==> config.mk <==
export PLATFORM = asap7
export DESIGN_NAME = hit_score_ctl_flat
export DESIGN_NICKNAME = d
export VERILOG_FILES = /design/src/rtl/game_pkg.sv /design/src/rtl/hit_score_ctl_if.sv /design/src/rtl/rect_overlap.sv /design/src/rtl/hit_score_ctl.sv /design/src/flat_wrapper.sv
export SDC_FILE = /design/constraint.sdc
export NUM_CORES = 1
export LEC_CHECK = 0
export BUFFER_PORTS_ARGS = -buffer_cell BUFx3_ASAP7_75t_R
export CAP_MARGIN = 20
export CORE_ASPECT_RATIO = 0.6
export CORE_MARGIN = 2
export CORE_UTILIZATION = 40
export CORNER = BC
export DETAILED_ROUTE_END_ITERATION = 8
export PLACE_DENSITY = 0.59
export SETUP_SLACK_MARGIN = 50.0
export SLEW_MARGIN = 25
export SYNTH_ARGS = -nofsm -noshare
export SYNTH_HDL_FRONTEND = slang
export SYNTH_SLANG_ARGS = --single-unit
==> constraint.sdc <==
# times in ps, capacitances in fF
create_clock -name clk -period 399 [get_ports clk]
set_input_delay 39.9 -clock clk [delete_from_list [all_inputs] [get_ports clk]]
set_output_delay 39.9 -clock clk [all_outputs]
set_load 1 [all_outputs]
==> src/rtl/game_pkg.sv <==
// game_pkg
// Shared types and geometry defaults for the shot/target game datapath.
// The draw modules use the same rectangle sizes, so they live here.
//   POS_W          : width of every screen coordinate
//   *_DEF          : default shot/target rectangle sizes in pixels
//   state_e        : hit/score controller states
package game_pkg;

  localparam int POS_W        = 12;
  localparam int SHOT_W_DEF   = 8;
  localparam int SHOT_H_DEF   = 20;
  localparam int TARGET_W_DEF = 64;
  localparam int TARGET_H_DEF = 32;

  typedef logic [POS_W-1:0] pos_t;

  typedef enum logic [1:0] {
    ST_IDLE,
    ST_ARMED,
    ST_HOLD,
    ST_OVER
  } state_e;

endpackage

==> src/rtl/hit_score_ctl_if.sv <==
// hit_score_ctl_if
// Bundle between the projectile controller / target mover (master side)
// and the hit/score controller (slave side).
//   master drives : frame_tick, shot_valid, shot_xpos, shot_ypos,
//                   target_xpos, target_ypos, new_game
//   slave drives  : score, miss_cnt, hit, shot_done, hit_flash, game_over
interface hit_score_ctl_if;
  import game_pkg::*;

  logic        frame_tick;
  logic        shot_valid;
  pos_t        shot_xpos;
  pos_t        shot_ypos;
  pos_t        target_xpos;
  pos_t        target_ypos;
  logic        new_game;

  logic [11:0] score;
  logic [3:0]  miss_cnt;
  logic        hit;
  logic        shot_done;
  logic        hit_flash;
  logic        game_over;

  modport master (
    output frame_tick, shot_valid, shot_xpos, shot_ypos,
           target_xpos, target_ypos, new_game,
    input  score, miss_cnt, hit, shot_done, hit_flash, game_over
  );

  modport slave (
    input  frame_tick, shot_valid, shot_xpos, shot_ypos,
           target_xpos, target_ypos, new_game,
    output score, miss_cnt, hit, shot_done, hit_flash, game_over
  );

endinterface

==> src/rtl/rect_overlap.sv <==
// rect_overlap
// Combinational test for two axis-aligned rectangles sharing at least one
// pixel. Edges are inclusive. Right/bottom edges are formed one bit wider
// than the positions so a rectangle near x=4095 does not wrap to the left.
//   ax, ay   : rectangle A top-left (A_W x A_H)
//   bx, by   : rectangle B top-left (B_W x B_H)
//   overlap  : 1 when the rectangles intersect
module rect_overlap
  import game_pkg::*;
#(
  parameter int A_W = SHOT_W_DEF,
  parameter int A_H = SHOT_H_DEF,
  parameter int B_W = TARGET_W_DEF,
  parameter int B_H = TARGET_H_DEF
) (
  input  pos_t ax,
  input  pos_t ay,
  input  pos_t bx,
  input  pos_t by,
  output logic overlap
);

  localparam logic [POS_W:0] A_W_M1 = (POS_W+1)'(A_W - 1);
  localparam logic [POS_W:0] A_H_M1 = (POS_W+1)'(A_H - 1);
  localparam logic [POS_W:0] B_W_M1 = (POS_W+1)'(B_W - 1);
  localparam logic [POS_W:0] B_H_M1 = (POS_W+1)'(B_H - 1);

  logic [POS_W:0] ax_e, ay_e, bx_e, by_e;
  logic [POS_W:0] a_right, a_bottom, b_right, b_bottom;

  always_comb begin
    ax_e     = {1'b0, ax};
    ay_e     = {1'b0, ay};
    bx_e     = {1'b0, bx};
    by_e     = {1'b0, by};
    a_right  = ax_e + A_W_M1;
    a_bottom = ay_e + A_H_M1;
    b_right  = bx_e + B_W_M1;
    b_bottom = by_e + B_H_M1;
    overlap  = (ax_e <= b_right)  && (bx_e <= a_right) &&
               (ay_e <= b_bottom) && (by_e <= a_bottom);
  end

endmodule

==> src/rtl/hit_score_ctl.sv <==
// hit_score_ctl
// Consumes the in-flight shot position once per frame, decides hit / miss
// against the target, keeps the saturating score and miss count, and returns
// a one-cycle shot_done to the projectile controller.
//   clk   : pixel clock
//   rst   : asynchronous, active-low reset
//   bus   : slave side of hit_score_ctl_if (stream inputs, score outputs)
// All outputs come straight from flops.
module hit_score_ctl
  import game_pkg::*;
#(
  parameter int SHOT_W          = SHOT_W_DEF,
  parameter int SHOT_H          = SHOT_H_DEF,
  parameter int TARGET_W        = TARGET_W_DEF,
  parameter int TARGET_H        = TARGET_H_DEF,
  parameter int TOP_Y           = 1,
  parameter int SCORE_MAX       = 999,
  parameter int MAX_MISSES      = 5,
  parameter int HIT_HOLD_FRAMES = 30
) (
  input  logic            clk,
  input  logic            rst,
  hit_score_ctl_if.slave  bus
);

  localparam int CNT_W = $clog2(HIT_HOLD_FRAMES + 1);

  state_e             state_q, state_d;
  logic [11:0]        score_q, score_d;
  logic [3:0]         miss_cnt_q, miss_cnt_d;
  logic [CNT_W-1:0]   frame_cnt_q, frame_cnt_d;
  logic               hit_q, hit_d;
  logic               shot_done_q, shot_done_d;
  logic               hit_flash_q, hit_flash_d;
  logic               game_over_q, game_over_d;

  logic               overlap;
  logic [3:0]         miss_inc;

  rect_overlap #(
    .A_W (SHOT_W),
    .A_H (SHOT_H),
    .B_W (TARGET_W),
    .B_H (TARGET_H)
  ) u_overlap (
    .ax      (bus.shot_xpos),
    .ay      (bus.shot_ypos),
    .bx      (bus.target_xpos),
    .by      (bus.target_ypos),
    .overlap (overlap)
  );

  always_comb begin
    state_d     = state_q;
    score_d     = score_q;
    miss_cnt_d  = miss_cnt_q;
    frame_cnt_d = frame_cnt_q;
    hit_d       = 1'b0;
    shot_done_d = 1'b0;
    hit_flash_d = hit_flash_q;
    game_over_d = game_over_q;
    miss_inc    = (miss_cnt_q == 4'd15) ? 4'd15 : miss_cnt_q + 4'd1;

    case (state_q)
      ST_IDLE: begin
        if (bus.shot_valid && !game_over_q) state_d = ST_ARMED;
      end

      // Hit is tested before top-of-screen so a shot that reaches the top
      // while touching the target scores instead of counting as a miss.
      ST_ARMED: begin
        if (bus.frame_tick && overlap) begin
          state_d     = ST_HOLD;
          score_d     = (score_q < 12'(SCORE_MAX)) ? score_q + 12'd1 : score_q;
          hit_d       = 1'b1;
          shot_done_d = 1'b1;
          hit_flash_d = 1'b1;
          frame_cnt_d = '0;
        end else if (bus.frame_tick && (bus.shot_ypos <= 12'(TOP_Y))) begin
          miss_cnt_d  = miss_inc;
          shot_done_d = 1'b1;
          if (miss_inc == 4'(MAX_MISSES)) begin
            state_d     = ST_OVER;
            game_over_d = 1'b1;
          end else begin
            state_d = ST_IDLE;
          end
        end else if (!bus.shot_valid) begin
          state_d = ST_IDLE;
        end
      end

      ST_HOLD: begin
        hit_flash_d = 1'b1;
        if (bus.frame_tick) begin
          if (frame_cnt_q == CNT_W'(HIT_HOLD_FRAMES - 1)) begin
            frame_cnt_d = '0;
            hit_flash_d = 1'b0;
            state_d     = ST_IDLE;
          end else begin
            frame_cnt_d = frame_cnt_q + 1'b1;
          end
        end
      end

      ST_OVER: begin
        game_over_d = 1'b1;
      end

      default: state_d = ST_IDLE;
    endcase

    // new_game overrides any decision taken on the same cycle.
    if (bus.new_game) begin
      state_d     = ST_IDLE;
      score_d     = '0;
      miss_cnt_d  = '0;
      frame_cnt_d = '0;
      hit_d       = 1'b0;
      shot_done_d = 1'b0;
      hit_flash_d = 1'b0;
      game_over_d = 1'b0;
    end
  end

  always_ff @(posedge clk or negedge rst) begin
    if (!rst) begin
      state_q     <= ST_IDLE;
      score_q     <= '0;
      miss_cnt_q  <= '0;
      frame_cnt_q <= '0;
      hit_q       <= 1'b0;
      shot_done_q <= 1'b0;
      hit_flash_q <= 1'b0;
      game_over_q <= 1'b0;
    end else begin
      state_q     <= state_d;
      score_q     <= score_d;
      miss_cnt_q  <= miss_cnt_d;
      frame_cnt_q <= frame_cnt_d;
      hit_q       <= hit_d;
      shot_done_q <= shot_done_d;
      hit_flash_q <= hit_flash_d;
      game_over_q <= game_over_d;
    end
  end

  assign bus.score     = score_q;
  assign bus.miss_cnt  = miss_cnt_q;
  assign bus.hit       = hit_q;
  assign bus.shot_done = shot_done_q;
  assign bus.hit_flash = hit_flash_q;
  assign bus.game_over = game_over_q;

endmodule

==> src/flat_wrapper.sv <==
// flat-port wrapper written by rule: the top's interface ports become plain ports
module hit_score_ctl_flat import game_pkg::*;
#(
  parameter int SHOT_W          = SHOT_W_DEF,
  parameter int SHOT_H          = SHOT_H_DEF,
  parameter int TARGET_W        = TARGET_W_DEF,
  parameter int TARGET_H        = TARGET_H_DEF,
  parameter int TOP_Y           = 1,
  parameter int SCORE_MAX       = 999,
  parameter int MAX_MISSES      = 5,
  parameter int HIT_HOLD_FRAMES = 30
)
  (clk, rst, bus_frame_tick, bus_shot_valid, bus_shot_xpos, bus_shot_ypos, bus_target_xpos, bus_target_ypos, bus_new_game, bus_score, bus_miss_cnt, bus_hit, bus_shot_done, bus_hit_flash, bus_game_over);
  hit_score_ctl_if bus_i ();
  input  logic clk;
  input  logic rst;
  input wire logic [$bits(bus_i.frame_tick)-1:0] bus_frame_tick;
  input wire logic [$bits(bus_i.shot_valid)-1:0] bus_shot_valid;
  input wire logic [$bits(bus_i.shot_xpos)-1:0] bus_shot_xpos;
  input wire logic [$bits(bus_i.shot_ypos)-1:0] bus_shot_ypos;
  input wire logic [$bits(bus_i.target_xpos)-1:0] bus_target_xpos;
  input wire logic [$bits(bus_i.target_ypos)-1:0] bus_target_ypos;
  input wire logic [$bits(bus_i.new_game)-1:0] bus_new_game;
  output wire logic [$bits(bus_i.score)-1:0] bus_score;
  output wire logic [$bits(bus_i.miss_cnt)-1:0] bus_miss_cnt;
  output wire logic [$bits(bus_i.hit)-1:0] bus_hit;
  output wire logic [$bits(bus_i.shot_done)-1:0] bus_shot_done;
  output wire logic [$bits(bus_i.hit_flash)-1:0] bus_hit_flash;
  output wire logic [$bits(bus_i.game_over)-1:0] bus_game_over;
  assign bus_i.frame_tick = bus_frame_tick;
  assign bus_i.shot_valid = bus_shot_valid;
  assign bus_i.shot_xpos = bus_shot_xpos;
  assign bus_i.shot_ypos = bus_shot_ypos;
  assign bus_i.target_xpos = bus_target_xpos;
  assign bus_i.target_ypos = bus_target_ypos;
  assign bus_i.new_game = bus_new_game;
  assign bus_score = bus_i.score;
  assign bus_miss_cnt = bus_i.miss_cnt;
  assign bus_hit = bus_i.hit;
  assign bus_shot_done = bus_i.shot_done;
  assign bus_hit_flash = bus_i.hit_flash;
  assign bus_game_over = bus_i.game_over;
  hit_score_ctl #(.SHOT_W(SHOT_W), .SHOT_H(SHOT_H), .TARGET_W(TARGET_W), .TARGET_H(TARGET_H), .TOP_Y(TOP_Y), .SCORE_MAX(SCORE_MAX), .MAX_MISSES(MAX_MISSES), .HIT_HOLD_FRAMES(HIT_HOLD_FRAMES)) u_core (.clk(clk), .rst(rst), .bus(bus_i));
endmodule
==> asap7_excerpts/config.mk <==
# Some lines of asap7/config.mk
# A value set with ?= is a default, which the design's own settings replace.
export DONT_USE_CELLS          = *x1p*_ASAP7* *xp*_ASAP7*
export DONT_USE_CELLS          += SDF* ICG*
export IO_PLACER_H             ?= M4
export IO_PLACER_V             ?= M5
export MIN_ROUTING_LAYER       ?= M2
export MIN_CLK_ROUTING_LAYER   ?= M4
export MAX_ROUTING_LAYER       ?= M7
==> asap7_excerpts/tech.lef <==
# Some lines of asap7/lef/asap7_tech_1x_201209.lef
LAYER M1
  TYPE ROUTING ;
  DIRECTION VERTICAL ;
  PITCH 0.036 ;
  WIDTH 0.018 ;
END M1
LAYER M2
  TYPE ROUTING ;
  DIRECTION HORIZONTAL ;
  WIDTH 0.018 ;
  PITCH 0.045 0.036 ;
END M2
LAYER M3
  TYPE ROUTING ;
  DIRECTION VERTICAL ;
  PITCH 0.036 ;
  WIDTH 0.018 ;
END M3
LAYER M4
  TYPE ROUTING ;
  DIRECTION HORIZONTAL ;
  PITCH 0.048 ;
  WIDTH 0.024 ;
END M4
LAYER M5
  TYPE ROUTING ;
  DIRECTION VERTICAL ;
  PITCH 0.048 ;
  WIDTH 0.024 ;
END M5
LAYER M6
  TYPE ROUTING ;
  DIRECTION HORIZONTAL ;
  PITCH 0.064 ;
  WIDTH 0.032 ;
END M6
LAYER M7
  TYPE ROUTING ;
  DIRECTION VERTICAL ;
  PITCH 0.064 ;
  WIDTH 0.032 ;
  TYPE ROUTING ;
  DIRECTION VERTICAL ;
END M7
# Some lines of asap7/lef/asap7sc7p5t_28_R_1x_220121a.lef
SITE asap7sc7p5t
  CLASS CORE ;
  SIZE 0.054 BY 0.270 ;
END asap7sc7p5t
==> asap7_excerpts/setRC.tcl <==
# Some lines of asap7/setRC.tcl
# Resistance in kohm and capacitance in fF, per um of wire. Final timing uses extracted values instead.
set_layer_rc -layer M2 -resistance 4.62311E-02 -capacitance 1.84542E-01
set_layer_rc -layer M3 -resistance 3.63251E-02 -capacitance 1.53955E-01
set_layer_rc -layer M4 -resistance 2.03083E-02 -capacitance 1.89434E-01
set_layer_rc -layer M5 -resistance 1.93005E-02 -capacitance 1.71593E-01
set_layer_rc -layer M6 -resistance 1.18619E-02 -capacitance 1.76146E-01
set_layer_rc -layer M7 -resistance 1.25311E-02 -capacitance 1.47030E-01
set_wire_rc -signal -resistance 3.23151E-02 -capacitance 1.73323E-01
set_wire_rc -clock -resistance 5.13971E-02 -capacitance 1.44549E-01
==> asap7_excerpts/cells.lib <==
/* Parts of the Liberty data used for synthesis and timing (excerpt, values as in the source). It
   holds, for a selection of cell families, the type with the most instances after synthesis (run
   1). It also covers part of the worst setup path after synthesis (run 1). Some of that path's arcs
   have their delay table, in full. The other tables are samples, cut to their first index points.
   All files have the units and conditions of the first. Other cells, attributes and tables are
   omitted. */
/* asap7/lib/NLDM/asap7sc7p5t_AO_RVT_FF_nldm_211120.lib.gz */
library (asap7sc7p5t_AO_RVT_FF_nldm_211120) {
  delay_model : table_lookup;
  capacitive_load_unit (1,ff);
  leakage_power_unit : "1pW";
  time_unit : "1ps";
  voltage_unit : "1V";
  nom_temperature : 0;
  nom_voltage : 0.77;
  operating_conditions (PVT_0P77V_0C) {
    process : 1;
    temperature : 0;
    voltage : 0.77;
  }
  lu_table_template (delay_template_7x7_x1) {
    variable_1 : input_net_transition;
    variable_2 : total_output_net_capacitance;
  }
  cell (AO21x1_ASAP7_75t_R) {
    area : 0.08748;
    leakage_power () {
      value : 82.0151;
    }
    pin (Y) {
      direction : output;
      function : "(A1 * A2) + (B)";
      timing () {
        related_pin : "A2";
        timing_sense : positive_unate;
        timing_type : combinational;
        cell_rise (delay_template_7x7_x1) {
          index_1 ("5, 10, 20, 40, 80, 160, 320");
          index_2 ("0.72, 1.44, 2.88, 5.76, 11.52, 23.04, 46.08");
          values ( \
            "12.3905, 14.6609, 18.7278, 26.4243, 41.5564, 71.7318, 132", \
            "13.773, 16.0403, 20.1113, 27.8128, 42.9539, 73.1253, 133.401", \
            "15.9433, 18.2661, 22.3658, 30.0145, 45.1426, 75.31, 135.583", \
            "18.6427, 20.9522, 25.113, 32.9493, 48.1292, 78.3025, 138.572", \
            "22.2918, 24.644, 28.7704, 36.5386, 51.8416, 82.3442, 142.557", \
            "26.7957, 29.3292, 33.5759, 41.3537, 56.4963, 86.8103, 147.537", \
            "31.6977, 34.6586, 39.2014, 47.1008, 62.3716, 92.7601, 153.257" \
          );
        }
      }
    }
    pin (A1) {
      direction : input;
      capacitance : 0.620008;
    }
    pin (A2) {
      direction : input;
      capacitance : 0.634173;
    }
    pin (B) {
      direction : input;
      capacitance : 0.634463;
    }
  }
}
/* asap7/lib/NLDM/asap7sc7p5t_INVBUF_RVT_FF_nldm_220122.lib.gz */
library (asap7sc7p5t_INVBUF_RVT_FF_nldm_211120) {
  lu_table_template (delay_template_7x7_x1) {
    variable_1 : input_net_transition;
    variable_2 : total_output_net_capacitance;
  }
  cell (BUFx6f_ASAP7_75t_R) {
    area : 0.1458;
    pin (Y) {
      direction : output;
      function : "A";
      timing () {
        related_pin : "A";
        timing_sense : positive_unate;
        timing_type : combinational;
        cell_rise (delay_template_7x7_x1) {
          index_1 ("5, 10, 20, 40, 80, 160, 320");
          index_2 ("2.88, 5.76, 11.52, 23.04, 46.08, 92.16, 184.32");
          values ( \
            "11.1796, 12.8783, 15.8158, 21.211, 31.6714, 52.4367, 93.878", \
            "12.7552, 14.4453, 17.3573, 22.7503, 33.1754, 54.0266, 95.4381", \
            "15.2904, 17.0001, 19.9247, 25.3504, 35.7968, 56.5456, 97.9057", \
            "18.7636, 20.5212, 23.5191, 28.9429, 39.4394, 60.216, 101.649", \
            "23.2679, 25.1298, 28.2278, 33.6601, 44.03, 64.9119, 106.453", \
            "28.7549, 30.8306, 34.1025, 39.6278, 50.11, 70.8639, 112.367", \
            "34.8474, 37.2272, 40.9109, 46.8083, 57.3144, 77.7961, 119.399" \
          );
        }
      }
    }
    pin (A) {
      direction : input;
      capacitance : 1.33316;
    }
  }
  cell (INVx1_ASAP7_75t_R) {
    area : 0.04374;
    leakage_power () {
      value : 32.6162;
    }
    pin (Y) {
      direction : output;
      function : "!A";
    }
    pin (A) {
      direction : input;
      capacitance : 0.683716;
    }
  }
}
/* asap7/lib/NLDM/asap7sc7p5t_SIMPLE_RVT_FF_nldm_211120.lib.gz */
library (asap7sc7p5t_SIMPLE_RVT_FF_nldm_250407) {
  lu_table_template (delay_template_7x7) {
    variable_1 : input_net_transition;
    variable_2 : total_output_net_capacitance;
  }
  power_lut_template (power_template_7x7) {
    variable_1 : input_transition_time;
    variable_2 : total_output_net_capacitance;
  }
  cell (AND3x1_ASAP7_75t_R) {
    area : 0.08748;
    cell_leakage_power : 64.4823;
    leakage_power () {
      value : 64.4823;
    }
    pin (Y) {
      direction : output;
      function : "(A * B * C)";
    }
    pin (A) {
      direction : input;
      capacitance : 0.653322;
    }
    pin (B) {
      direction : input;
      capacitance : 0.612447;
    }
    pin (C) {
      direction : input;
      capacitance : 0.645417;
    }
  }
  cell (AND5x2_ASAP7_75t_R) {
    area : 0.2916;
    pin (Y) {
      direction : output;
      function : "(A * B * C * D * E)";
      timing () {
        related_pin : "D";
        timing_sense : positive_unate;
        timing_type : combinational;
        cell_rise (delay_template_7x7) {
          index_1 ("5, 10, 20, 40, 80, 160, 320");
          index_2 ("5.76, 11.52, 23.04, 46.08, 92.16, 184.32, 368.64");
          values ( \
            "35.7028, 44.7814, 60.9425, 91.6865, 152.499, 273.962, 516.817", \
            "36.7205, 45.7916, 61.9749, 92.7058, 153.518, 274.973, 517.808", \
            "38.3119, 47.3859, 63.571, 94.3073, 155.121, 276.579, 519.412", \
            "40.7251, 49.857, 66.0272, 96.7995, 157.612, 279.085, 521.926", \
            "43.8366, 53.1216, 69.5145, 100.393, 161.228, 282.671, 525.494", \
            "47.8755, 57.3034, 73.8144, 104.893, 165.951, 287.387, 530.262", \
            "51.7123, 61.6117, 78.4196, 109.616, 170.697, 292.464, 535.357" \
          );
        }
      }
    }
    pin (A) {
      direction : input;
      capacitance : 1.08663;
    }
    pin (B) {
      direction : input;
      capacitance : 1.0386;
    }
    pin (C) {
      direction : input;
      capacitance : 1.07039;
    }
    pin (D) {
      direction : input;
      capacitance : 1.03709;
    }
    pin (E) {
      direction : input;
      capacitance : 1.02537;
    }
  }
  cell (NAND2x1_ASAP7_75t_R) {
    area : 0.08748;
    cell_leakage_power : 73.0228;
    leakage_power () {
      value : 73.0228;
    }
    pin (Y) {
      direction : output;
      function : "(!A) + (!B)";
    }
    pin (A) {
      direction : input;
      capacitance : 1.07898;
    }
    pin (B) {
      direction : input;
      capacitance : 1.08055;
    }
  }
  cell (XNOR2x2_ASAP7_75t_R) {
    area : 0.16038;
    cell_leakage_power : 154.365;
    leakage_power () {
      value : 154.365;
    }
    pin (Y) {
      direction : output;
      function : "(A * B) + (!A * !B)";
      internal_power () {
        related_pin : "B";
        rise_power (power_template_7x7) {
          index_1 ("5, 10");
          index_2 ("1.44, 2.88");
          values ( \
            "1.28126, 1.30148", \
            "1.26902, 1.28803" \
          );
        }
      }
    }
    pin (A) {
      direction : input;
      capacitance : 1.08224;
    }
    pin (B) {
      direction : input;
      capacitance : 1.01434;
    }
  }
}
# The excerpt's cells in the synthesized netlist (run 1)
[synth_cell_usage]
columns = ["cell_type", "n", "total_area_um2"]
rows = [
  ["INVx1", 71, 3.106],
  ["AO21x1", 56, 4.899],
  ["XNOR2x2", 39, 6.255],
  ["AND3x1", 37, 3.237],
  ["NAND2x1", 36, 3.149],
  ["BUFx6f", 8, 1.166],
  ["AND5x2", 2, 0.583],
  ["other types (44)", 364, 48.493],
  ["all cells", 613, 70.888],
]

# Cell delays on the worst setup path before layout (run 1)
# No wires, ideal clock.
[synth_launch]
path_kind = "input -> register"
port_arrival_ps = 39.9
[synth_arcs]
columns = ["cell_type", "arc", "edges", "input_transition_ps", "load_fF", "arc_delay_ps"]
rows = [
  ["BUFx3", "A -> Y", "rise -> rise", 0.0, 5.44, 14.4],
  ["AND4x1", "A -> Y", "rise -> rise", 14.0, 1.33, 23.7],
  ["BUFx6f", "A -> Y", "rise -> rise", 14.1, 7.13, 16.2],
  ["NAND3x1", "B -> Y", "rise -> fall", 10.6, 2.95, 12.2],
  ["OA211x2", "C -> Y", "fall -> fall", 19.3, 0.64, 30.1],
  ["OR3x2", "C -> Y", "fall -> fall", 9.2, 3.68, 29.4],
  ["NAND3x1", "B -> Y", "fall -> rise", 15.9, 1.04, 13.6],
  ["AND5x2", "D -> Y", "rise -> rise", 17.1, 1.88, 31.7],
  ["AO22x2", "B2 -> Y", "rise -> rise", 13.5, 1.67, 18.7],
  ["AND5x2", "D -> Y", "rise -> rise", 9.7, 6.27, 37.5],
  ["BUFx12f", "A -> Y", "rise -> rise", 26.2, 10.35, 18.3],
  ["AO21x1", "A2 -> Y", "rise -> rise", 10.2, 0.65, 13.6],
  ["AND3x2", "C -> Y", "rise -> rise", 7.4, 0.62, 19.5],
]
[synth_path_end]
arrival_ps = 318.8
required_ps = 384.2
slack_ps = 65.5

==> out/results.ini, run 1 <==
[placement]
port_buffers = 72
place_inst = 744
post-dp-hpwl_microns = 1430
globalplace.congestion = 0.577

[timing]
finalSetupViolations = 0
tns_ps = 0
hold_ws_ps = -0.179
clock_skew_ps = 3.39
layout_min_cycle_time_ps = 333
clock.fmax_mhz = 3000
slew_viol_final = 0
post-route-period-util = 0.835
worstMarginPinSlew_ps = 104
slew_headroom = 0.676
finalHoldViolCount = 1
grt_setup_unrepaired = no

[clocking]
ctsHoldBuffers = 0
cts-resized-gates = 0
cts_num_sinks = 27
numCtsBuffers = 3
htree_num_levels = 1
cts_tree = built
clockBufferDepth = 2
cts_setup_buffers = 0
clkLatencyLatePin_ps = 43
clkTransAtPathRegs_ps = 23
root_buffer = BUFx4

[status]
status = complete, but fails checks
violations = negative hold slack

[drt]
ant_nets = 0
wl_per_cell_microns = 2.33
drtIter0Drc = 217
routed_wl_microns = 1740
vias = 6119
drtPass1Iterations = 4
viasPerCell = 8.18
drc_errors = 0

[final_layout]
diodes = 0
fin_util = 0.449
nFillCells = 910
fin_nets = 728
syn2layout_area_growth_pct = 8.23
seq_area_sq_um = 10.2
drive_gt1_frac = 0.369
instances_no_fill = 748
multi_input_area_sq_um = 53.3

[logic_synthesis]
synthArstFlopShare = 1.00
ys.warnings.count = 1
synth.cell_area_sq_um = 70.9
syn_inst = 613
synth_ff_type = DFFASRHQNx1
ys_ff_latch = 27
ys_seq_area_frac = 0.144
synth_area_per_cell_sq_um = 0.116
ys_types = 51

[power_and_ir_drop]
finalPower_mw = 0.338
p_per_area_mw_per_mm2 = 4410
ir_drop_mv = 2.09
p_leak_nw = 47.6

[grt]
grt_util_all_layers = 0.0651
grt_pass1_wl_microns = 2710
grt_overflow_total = 0
grt_pass1_vias = 5307
grt_start_max_net_pins = 28

[critical_path]
cp_data_required_time_ps = 428
crit_arrival_ps = 363
startpoint_type = input pin
worst-setup-path-type = input pin to flip-flop
crit_fanout = 16
end_kind = flip-flop

[die]
initial_utilization = 0.415
die_h_microns = 14.3
core.rowCount = 37
core_area_sq_um = 171
die_w_microns = 21.2
io_pins = 73
dieArea_sq_um = 303

[worst_hold_path]
hold_class = input pin to async pin

[run]
cap_viol_max_count = 0

flip-flops by register name (all words and copies together) (netlist names):
signal,count
u_core.bus.miss_cnt,4
u_core.bus.hit_flash,1
u_core.bus.hit,1
u_core.frame_cnt_q,5
u_core.bus.shot_done,1
u_core.state_q,2
u_core.bus.game_over,1
u_core.bus.score,12
synth_stat cells (6+ instances only):
| library cell | count | share of area |
|---|---|---|
| AND2x2 | 26 | 0.032 |
| AND3x1 | 37 | 0.046 |
| AND4x1 | 18 | 0.026 |
| AND4x2 | 6 | 0.0099 |
| AND5x1 | 10 | 0.016 |
| AO21x1 | 56 | 0.069 |
| AO221x1 | 8 | 0.016 |
| AO32x1 | 9 | 0.015 |
| AOI211x1 | 7 | 0.017 |
| AOI21x1 | 13 | 0.021 |
| BUFx2 | 23 | 0.024 |
| BUFx3 | 8 | 0.0099 |
| BUFx6f | 8 | 0.016 |
| DFFASRHQNx1 | 27 | 0.14 |
| INVx1 | 71 | 0.044 |
| MAJx2 | 8 | 0.015 |
| NAND2x1 | 36 | 0.044 |
| NOR2x1 | 28 | 0.035 |
| OA211x2 | 21 | 0.035 |
| OA21x2 | 21 | 0.030 |
| OAI21x1 | 10 | 0.016 |
| OR2x2 | 11 | 0.014 |
| OR3x1 | 23 | 0.028 |
| OR4x1 | 20 | 0.029 |
| OR5x1 | 8 | 0.013 |
| XNOR2x2 | 39 | 0.088 |
| XOR2x2 | 12 | 0.027 |
layer usage:
layer,track usage,vias to the layer above,wire [microns]
M5,0.0100,0,44
M2,0.178,3340,808
M7,0,-,0
M3,0.105,418,695
M6,0,0,0
M1,-,2310,-
M4,0.0245,51,195
logic make-up after synthesis:
| logic type | share of synthesized area |
|---|---|
| AOI/OAI and AO/OA | 0.283 |
| xor gates and xnor gates | 0.120 |
| buffers and inverters | 0.104 |
| DFF | 0.144 |
| adders and majority gates | 0.0148 |
| other | 0.000617 |
| and+or+nand+nor | 0.333 |
final cells by class:
| cell class | instances | share of cell area |
|---|---|---|
| repair buffers | 73 | 0.0832 |
| clock buffers | 3 | 0.00399 |
| multi-input cells | 472 | 0.694 |
| tie cells | 27 | 0.0154 |
| well taps | 74 | 0.0281 |
| clock inverters | 1 | 0.00114 |
| flip-flops and latches | 27 | 0.133 |
| inverters | 71 | 0.0405 |
per-stage QoR:
| stage | worst slack [ps] | cell area [sq um] |
|---|---|---|
| floorplan | 65.5 | 72.0 |
| global placement | 31.9 | 76.3 |
| detailed placement | 25.4 | 76.3 |
| CTS | 70.9 | 76.7 |
| global route | 61.4 | 76.7 |
| finish | 65.6 | 76.7 |
path summary, 6_finish.rpt:
check	startpoint	to	slack (ps)	cells after the start
min in group clk	bus_new_game	u_core.bus.miss_cnt[1]$_DFFE_PN0P_	11	2
worst max-delay path	bus_shot_xpos[4]	u_core.bus.score[0]$_DFFE_PN0P_	66	11
worst min register to register	u_core.bus.score[9]$_DFFE_PN0P_	u_core.bus.score[9]$_DFFE_PN0P_	43	1
worst min-delay path	rst	u_core.bus.score[9]$_DFFE_PN0P_	-0.2	1
max in group asynchronous	rst	u_core.bus.miss_cnt[2]$_DFFE_PN0P_	383	1
worst max register to register	u_core.bus.score[1]$_DFFE_PN0P_	u_core.bus.score[0]$_DFFE_PN0P_	141	7
worst max-delay path, cell delays in order:
cell and delay (ps):
BUFx3 18, AND4x1 47, NAND3x1 20, OA211x2 34, OR3x2 30, NAND3x1 15, AND5x2 33, AO22x2 19
AND5x2 50, OR2x4 30, AND3x1 18
power by group:
part / switching [mW] / internal, mW / leakage [nW] / total, mW
registers: 0.00418 / 0.0607 / 2.71 / 0.0649
logic: 0.110 / 0.107 / 44.6 / 0.218
clock network: 0.0355 / 0.0200 / 0.294 / 0.0555
total: 0.150 / 0.188 / 47.6 / 0.338
layout by cell type (no fill, tap or decap), types with 9 or more instances in the layout:
cell type	instances
BUFx3	73
INVx1	71
AO21x1	56
XNOR2x2	39
AND3x1	37
NAND2x1	36
NOR2x1	28
DFFASRHQNx1	27
TIEHIx1	27
AND2x2	26
OR3x1	23
OA21x2	21
OA211x2	21
OR4x1	20
AND4x1	18
AOI21x1	13
XOR2x2	12
OR2x2	11
OAI21x1	10
AND5x1	10
AO32x1	9
No activity file was read; power rests on OpenSTA's default activity.
==> run 2, diff against run 1 <==
- ABC_AREA: unset -> 1
- PLACE_DENSITY: 0.59 -> 0.58
- clock period: 399 -> 310 ps (I/O delays scaled with it)
==> out/results.ini, run 2 <==
[status]
status = complete, no violations

[logic_synthesis]
synth_ff_type = DFFASRHQNx1
yosys.area.top_type_share = 0.122  ; -0.0228
synthArstFlopShare = 1.00  ; unchanged
ys.warnings.count = 1  ; unchanged
synth_area_per_cell_sq_um = 0.112  ; -3.3%
yosys.area.top_type = DFFASRHQNx1
ys_top_cells_by_count = 139 x INVx1, 90 x NAND2x1, 86 x OAI21x1
synth_most_common_cell = INVx1
ys_seq_area_frac = 0.122  ; -0.0228
ys_types = 35  ; -31%
syn_inst = 753  ; +23%
ys_ff_latch = 27  ; unchanged
synth.cell_area_sq_um = 84.2  ; +19%
netlist_top_cells_area = DFFASRHQNx1 12%, OAI21x1 12%, NAND2x1 9.4%, NAND3x1 9.1%, XOR2x2 8.6%

[timing]
tns_ps = 0  ; unchanged
post-route-period-util = 0.871
worstMarginPinSlew_ps = 67.7  ; -36.0 ps
slew_headroom = 0.789  ; +0.112
clock.fmax_mhz = 3710
finalHoldViolCount = 0  ; -1
finalSetupViolations = 0  ; unchanged
layout_min_cycle_time_ps = 270
clock_skew_ps = 2.31  ; -1.08 ps
slew_viol_final = 0  ; unchanged
grt_setup_unrepaired = yes

[final_layout]
syn2layout_area_growth_pct = 30.1
instances_no_fill = 1075  ; +44%
largest_reg_flops = 12  ; unchanged
layout_commonest_cell = BUFx3
drive_gt1_frac = 0.404  ; +0.0344
fin_nets = 1047  ; +44%
diodes = 0  ; unchanged
final_cell_mix = 204 x BUFx3, 135 x INVx1, 86 x OAI21x1, 80 x NAND2x1, 73 x NOR2x1

[critical_path]
worst-setup-path-type = input pin to flip-flop
cp_data_required_time_ps = 338  ; -91 ps
crit_fanout = 7  ; -9
reg2reg_depth = 7  ; unchanged
regToRegStartpoint = u_core.state_q[1]$_DFFE_PN0P_
r2r_setup_slack_ps = 73  ; -69 ps
startpoint_type = input pin
r2r_end = u_core.state_q[0]$_DFFE_PN0P_
crit_arrival_ps = 298  ; -65 ps
end_kind = flip-flop

[grt]
grt_pass1_vias = 5914  ; +11%
grt_overflow_total = 0  ; unchanged
grt_start_max_net_pins = 28  ; unchanged
grt_util_all_layers = 0.0645  ; -0.000578
grt_pass1_wl_microns = 2970  ; +9.6%

[die]
io_pins = 73  ; unchanged
core_area_sq_um = 206  ; +21%
dieArea_sq_um = 346  ; +14%
core.rowCount = 41  ; +11%
die_w_microns = 22.7  ; +7.3%
initial_utilization = 0.408  ; -0.00625
die_h_microns = 15.2  ; +6.5%

[clocking]
htree_num_levels = 1  ; unchanged
cts_tree = built
clockBufferDepth = 2  ; unchanged
clkTransAtPathRegs_ps = 20  ; -3 ps
clkLatencyLatePin_ps = 41  ; -2 ps
root_buffer = BUFx4
cts_num_sinks = 27  ; unchanged
numCtsBuffers = 3  ; unchanged

[power_and_ir_drop]
p_per_area_mw_per_mm2 = 5450  ; +24%
ir_drop_mv = 1.82  ; -13%
p_leak_nw = 72.4  ; +52%

[drt]
drc_errors = 0  ; unchanged
ant_nets = 0  ; unchanged
drtPass1Iterations = 4  ; unchanged
wl_m3_microns = 692  ; -0.43%
wl_m2_microns = 945  ; +17%
routed_wl_microns = 1850  ; +6.1%
drtIter0Drc = 96  ; -56%
vias = 6799  ; +11%
viasPerCell = 6.32  ; -23%
wl_per_cell_microns = 1.72  ; -26%
route.m4.wl_microns = 178  ; -8.7%

[placement]
post-dp-hpwl_microns = 1680  ; +17%
globalplace.congestion = 0.588  ; +2.0%
port_buffers = 72  ; unchanged
place_inst = 1047  ; +41%

[run]
cap_viol_max_count = 0  ; unchanged

[worst_hold_path]
hold_class = input pin to async pin

[run 2: layout make-up]
type	instances	area, sq um
timing repair buffer	229	21.7
inverter	147	6.72
multi-input combinational	559	66.9
tap	82	2.39
fill	1173	96.7
tie	27	1.18
clock buffer	4	0.379
sequential	27	10.2
[run 2: kinds of logic after synthesis]
group           synth area share
compound gates             0.234
xor+xnor                  0.0935
fa+ha+maj                 0.0140
buf+inv                   0.0992
flops                      0.122
other cells             0.000519
simple gates               0.437
[run 2: timing repair]
| item | in CTS | in global routing |
|---|---|---|
| endpoints found under the hold margin | 27 | 0 |
| hold buffers | 1 | 0 |
| resized for setup | 13 | 29 |
| pin swaps | 41 | 38 |
| setup buffers | 12 | 11 |
| endpoints found under the setup margin | 24 | 26 |
[run 2: worst max-delay path by stage]
| stage | startpoint | end |
|---|---|---|
| after floorplan | bus_target_xpos[5] | u_core.frame_cnt_q[0]$_DFFE_PN0P_ |
| after global placement | bus_shot_xpos[0] | u_core.bus.score[4]$_DFFE_PN0P_ |
| after detailed placement | bus_target_xpos[2] | u_core.bus.score[5]$_DFFE_PN0P_ |
| after CTS | bus_target_ypos[0] | u_core.bus.score[4]$_DFFE_PN0P_ |
| after global routing | bus_shot_xpos[5] | u_core.bus.score[4]$_DFFE_PN0P_ |
| final | bus_shot_ypos[7] | u_core.bus.score[4]$_DFFE_PN0P_ |
[run 2: worst max-delay path, cell delays in order]
cell and delay (ps):
BUFx3 12, NAND2x2 11, INVx1 14, NAND2x1 13, OAI21x1 15, NAND2x2 17, NOR2x1 13, NOR2x1 14
OAI21x1 17, NOR2x2 14, NAND3x1 9, NAND2x1 12, AOI21x1 12, NAND2x2 14, NOR2x2 17, NAND3x2 26
NAND2x2 14, OAI21x1 12
[run 2: power by group]
group / switching, mW / leakage (nW) / total (mW) / internal, mW
Sequential: 0.00572 / 2.71 / 0.0856 / 0.0799
Clock: 0.0384 / 0.272 / 0.0659 / 0.0276
Combinational: 0.246 / 69.4 / 0.446 / 0.199
[run 2: stage by stage]
stage / util / setup slack, ps / total power [mW] / hold WS, ps / cell area (sq um)
after floorplan: - / -1.35 / 0.401 / 14.1 / 85.9
after global placement: 0.507 / -7.46 / 0.512 / 37.9 / 105
after detailed placement: 0.507 / -8.51 / 0.512 / 37.8 / 105
after CTS: 0.518 / 41.3 / 0.587 / 4.70 / 107
after global routing: 0.531 / 30.1 / 0.622 / 3.56 / 110
final: 0.531 / 40.1 / 0.597 / 1.79 / 110
[run 2: per-layer routing]
| layer | share of wire | global-route usage | vias up |
|---|---|---|---|
| M2 | 0.51 | 0.195 | 3635 |
| M7 | 0 | 0 | - |
| M1 | - | - | 2832 |
| M6 | 0 | 0 | 0 |
| M3 | 0.37 | 0.0965 | 289 |
| M5 | 0.018 | 0.00731 | 0 |
| M4 | 0.096 | 0.0174 | 43 |
==> run 3, diff against run 2 <==
- CORE_UTILIZATION: 40 -> 33
- PLACE_DENSITY: 0.58 -> 0.5
==> out/results.ini, run 3 (same netlist as run 2, synthesis figures left out) <==
[status]
status = complete, no violations

[die]
io_pins = 73  ; unchanged
die_w_microns = 24.6  ; +8.3%
core.rowCount = 45  ; +9.8%
die_h_microns = 16.4  ; +7.4%
dieArea_sq_um = 403  ; +16%
initial_utilization = 0.338  ; -0.0706
core_area_sq_um = 249  ; +21%

[timing]
post-route-period-util = 0.867  ; -0.00354
layout_min_cycle_time_ps = 269  ; -1.10 ps
finalSetupViolations = 0  ; unchanged
slew_viol_final = 0  ; unchanged
slew_headroom = 0.785  ; -0.00377
grt_setup_unrepaired = yes
clock.fmax_mhz = 3720  ; +0.41%
finalHoldViolCount = 0  ; unchanged
clock_skew_ps = 3.43  ; +1.12 ps
worstMarginPinSlew_ps = 68.9  ; +1.21 ps

[critical_path]
worst_path_most_repeated_cell = NAND2x2
cp_slowest_cell = BUFx3
startpoint = bus_shot_xpos[5]
max_stage_delay_ps = 19  ; -7 ps
regToRegStartpoint = u_core.state_q[1]$_DFFE_PN0P_
critPathCapture = u_core.bus.score[8]$_DFFE_PN0P_
worst-setup-path-type = input pin to flip-flop
r2r_setup_slack_ps = 79  ; +6 ps
path_cells = BUFx12f -> NAND2x2 -> NOR2x2 -> NAND2x2 -> NOR2x2 -> BUFx3 -> OAI21x1 -> NAND2x1 -> AOI21x1 -> NAND2x1 -> NOR2x1 -> NOR2x1 -> OAI21x1 -> AOI21x1 -> NAND2x2 -> NOR2x2 -> BUFx3 -> NAND2x2 -> OAI21x1 -> AOI21x1
cp_data_required_time_ps = 339  ; about the same
startpoint_type = input pin
r2r_end = u_core.state_q[0]$_DFFE_PN0P_
crit_arrival_ps = 298  ; about the same
end_kind = flip-flop
reg2reg_depth = 7  ; unchanged
crit_fanout = 5  ; -2

[final_layout]
layout_commonest_cell = BUFx3
fin_nets = 1050  ; +0.29%
nFillCells = 1400  ; +19%
largest_reg_flops = 12  ; unchanged
final_cell_mix = 209 x BUFx3, 136 x INVx1, 86 x OAI21x1, 84 x NAND2x1, 72 x NOR2x1
syn2layout_area_growth_pct = 30.0  ; about the same
drive_gt1_frac = 0.401  ; -0.00322
instances_no_fill = 1086  ; +1.0%
fin_area_sq_um = 109  ; about the same
seq_area_sq_um = 10.2  ; unchanged
fin_util = 0.439  ; -0.0921
diodes = 0  ; unchanged
multi_input_area_sq_um = 66.6  ; -0.46%

[clocking]
htree_num_levels = 1  ; unchanged
cts_tree = built
cts_num_sinks = 27  ; unchanged
numCtsBuffers = 3  ; unchanged
clockBufferDepth = 2  ; unchanged
clkLatencyLatePin_ps = 42  ; +2 ps
root_buffer = BUFx4
clkTransAtPathRegs_ps = 23  ; +3 ps

[grt]
grt_util_all_layers = 0.0592  ; -0.00531
use_m3 = 0.0920  ; -0.00453
grt_start_max_net_pins = 28  ; unchanged
grt_overflow_total = 0  ; unchanged
grt_util_m2 = 0.171  ; -0.0238
grt_pass1_wl_microns = 3130  ; +5.4%
grt_pass1_vias = 6027  ; +1.9%
m4_usage = 0.0179  ; +0.000422
grt_busiest_layer = M2

[drt]
drc_errors = 0  ; unchanged
wl_per_cell_microns = 1.80  ; +4.6%
drtIter0Drc = 81  ; -16%
drtPass1Iterations = 2  ; -2
routed_wl_microns = 1950  ; +5.6%
viasPerCell = 6.17  ; -2.5%
vias = 6697  ; -1.5%
ant_nets = 0  ; unchanged

[run]
cap_viol_max_count = 0  ; unchanged

[placement]
place_inst = 1064  ; +1.6%
port_buffers = 72  ; unchanged
post-dp-hpwl_microns = 1780  ; +6.4%
globalplace.congestion = 0.567  ; -3.5%
postPlaceCellArea_sq_um = 106  ; +1.0%

[power_and_ir_drop]
p_leak_nw = 71.9  ; -0.66%
ir_drop_mv = 2.69  ; +47%
p_per_area_mw_per_mm2 = 5480  ; +0.49%

[worst_hold_path]
hold_class = input pin to async pin

==> run 3: cell count changes in the layout (fill, tap and decap cells not counted), sizes merged <==
cell  change
BUF       +2
INV       +1
==> run 3: what timing repair did <==
action,4_1_cts,5_1_grt
gates cloned,0,0
hold buffers,1,0
setup endpoints to repair,24,26
resized for setup,24,9
pin swaps,19,24
endpoints found under the hold margin,27,0
setup buffers,8,9
==> run 3: how the worst min path moves through the flow <==
stage	from	end	slack (ps)
global route	bus_new_game	u_core.bus.score[10]$_DFFE_PN0P_	3
CTS	bus_new_game	u_core.bus.score[2]$_DFFE_PN0P_	3
floorplan	rst	u_core.bus.game_over$_DFFE_PN0P_	14
detailed placement	u_core.bus.score[5]$_DFFE_PN0P_	u_core.bus.score[5]$_DFFE_PN0P_	39
finish	rst	u_core.bus.miss_cnt[1]$_DFFE_PN0P_	1
global placement	u_core.bus.score[5]$_DFFE_PN0P_	u_core.bus.score[5]$_DFFE_PN0P_	38
==> run 3: layer usage <==
layer  part of all wire  vias to the layer above  routed length [microns]
M1                    -                     2838                        -
M2                 0.53                     3602                     1030
M3                 0.38                      212                      736
M4                0.072                       45                      141
M5                0.022                        0                       43
M6                    0                        0                        0
M7                    0                        -                        0
==> run 3: report_power, final <==
group	total (mW)	internal [mW]	switching [mW]	leakage, nW
clock	0.0686	0.0256	0.0429	0.294
sequential	0.0854	0.0798	0.00560	2.71
combinational	0.446	0.200	0.245	68.9
==> run 3: layout make-up <==
type / count / share of cell area
Inverter: 147 / 0.0611
Clock inverter: 1 / 0.000799
Tap cell: 90 / 0.0240
Timing Repair Buffer: 232 / 0.198
Clock buffer: 3 / 0.00280
Sequential cell: 27 / 0.0935
Multi-Input combinational cell: 559 / 0.609
Tie cell: 27 / 0.0108
==> run 3: per-stage QoR <==
stage / TNS [ps] / total power, mW / setup slack (ps) / hold slack (ps)
6_report: 0 / 0.600 / 41.2 / 1.36
5_1_grt: 0 / 0.627 / 28.8 / 3.06
4_1_cts: 0 / 0.598 / 40.8 / 3.20
3_5_place_dp: -173 / 0.521 / -12.1 / 38.6
3_3_place_gp: -118 / 0.521 / -9.62 / 38.1
2_1_floorplan: -1.35 / 0.401 / -1.35 / 14.1
==> run 3: critical path, delay by kind of cell <==
family | cells | cell delay [ps]
AOI/OAI and AO/OA | 6 | 74
buffers and inverters | 3 | 46
and+or+nand+nor | 11 | 140
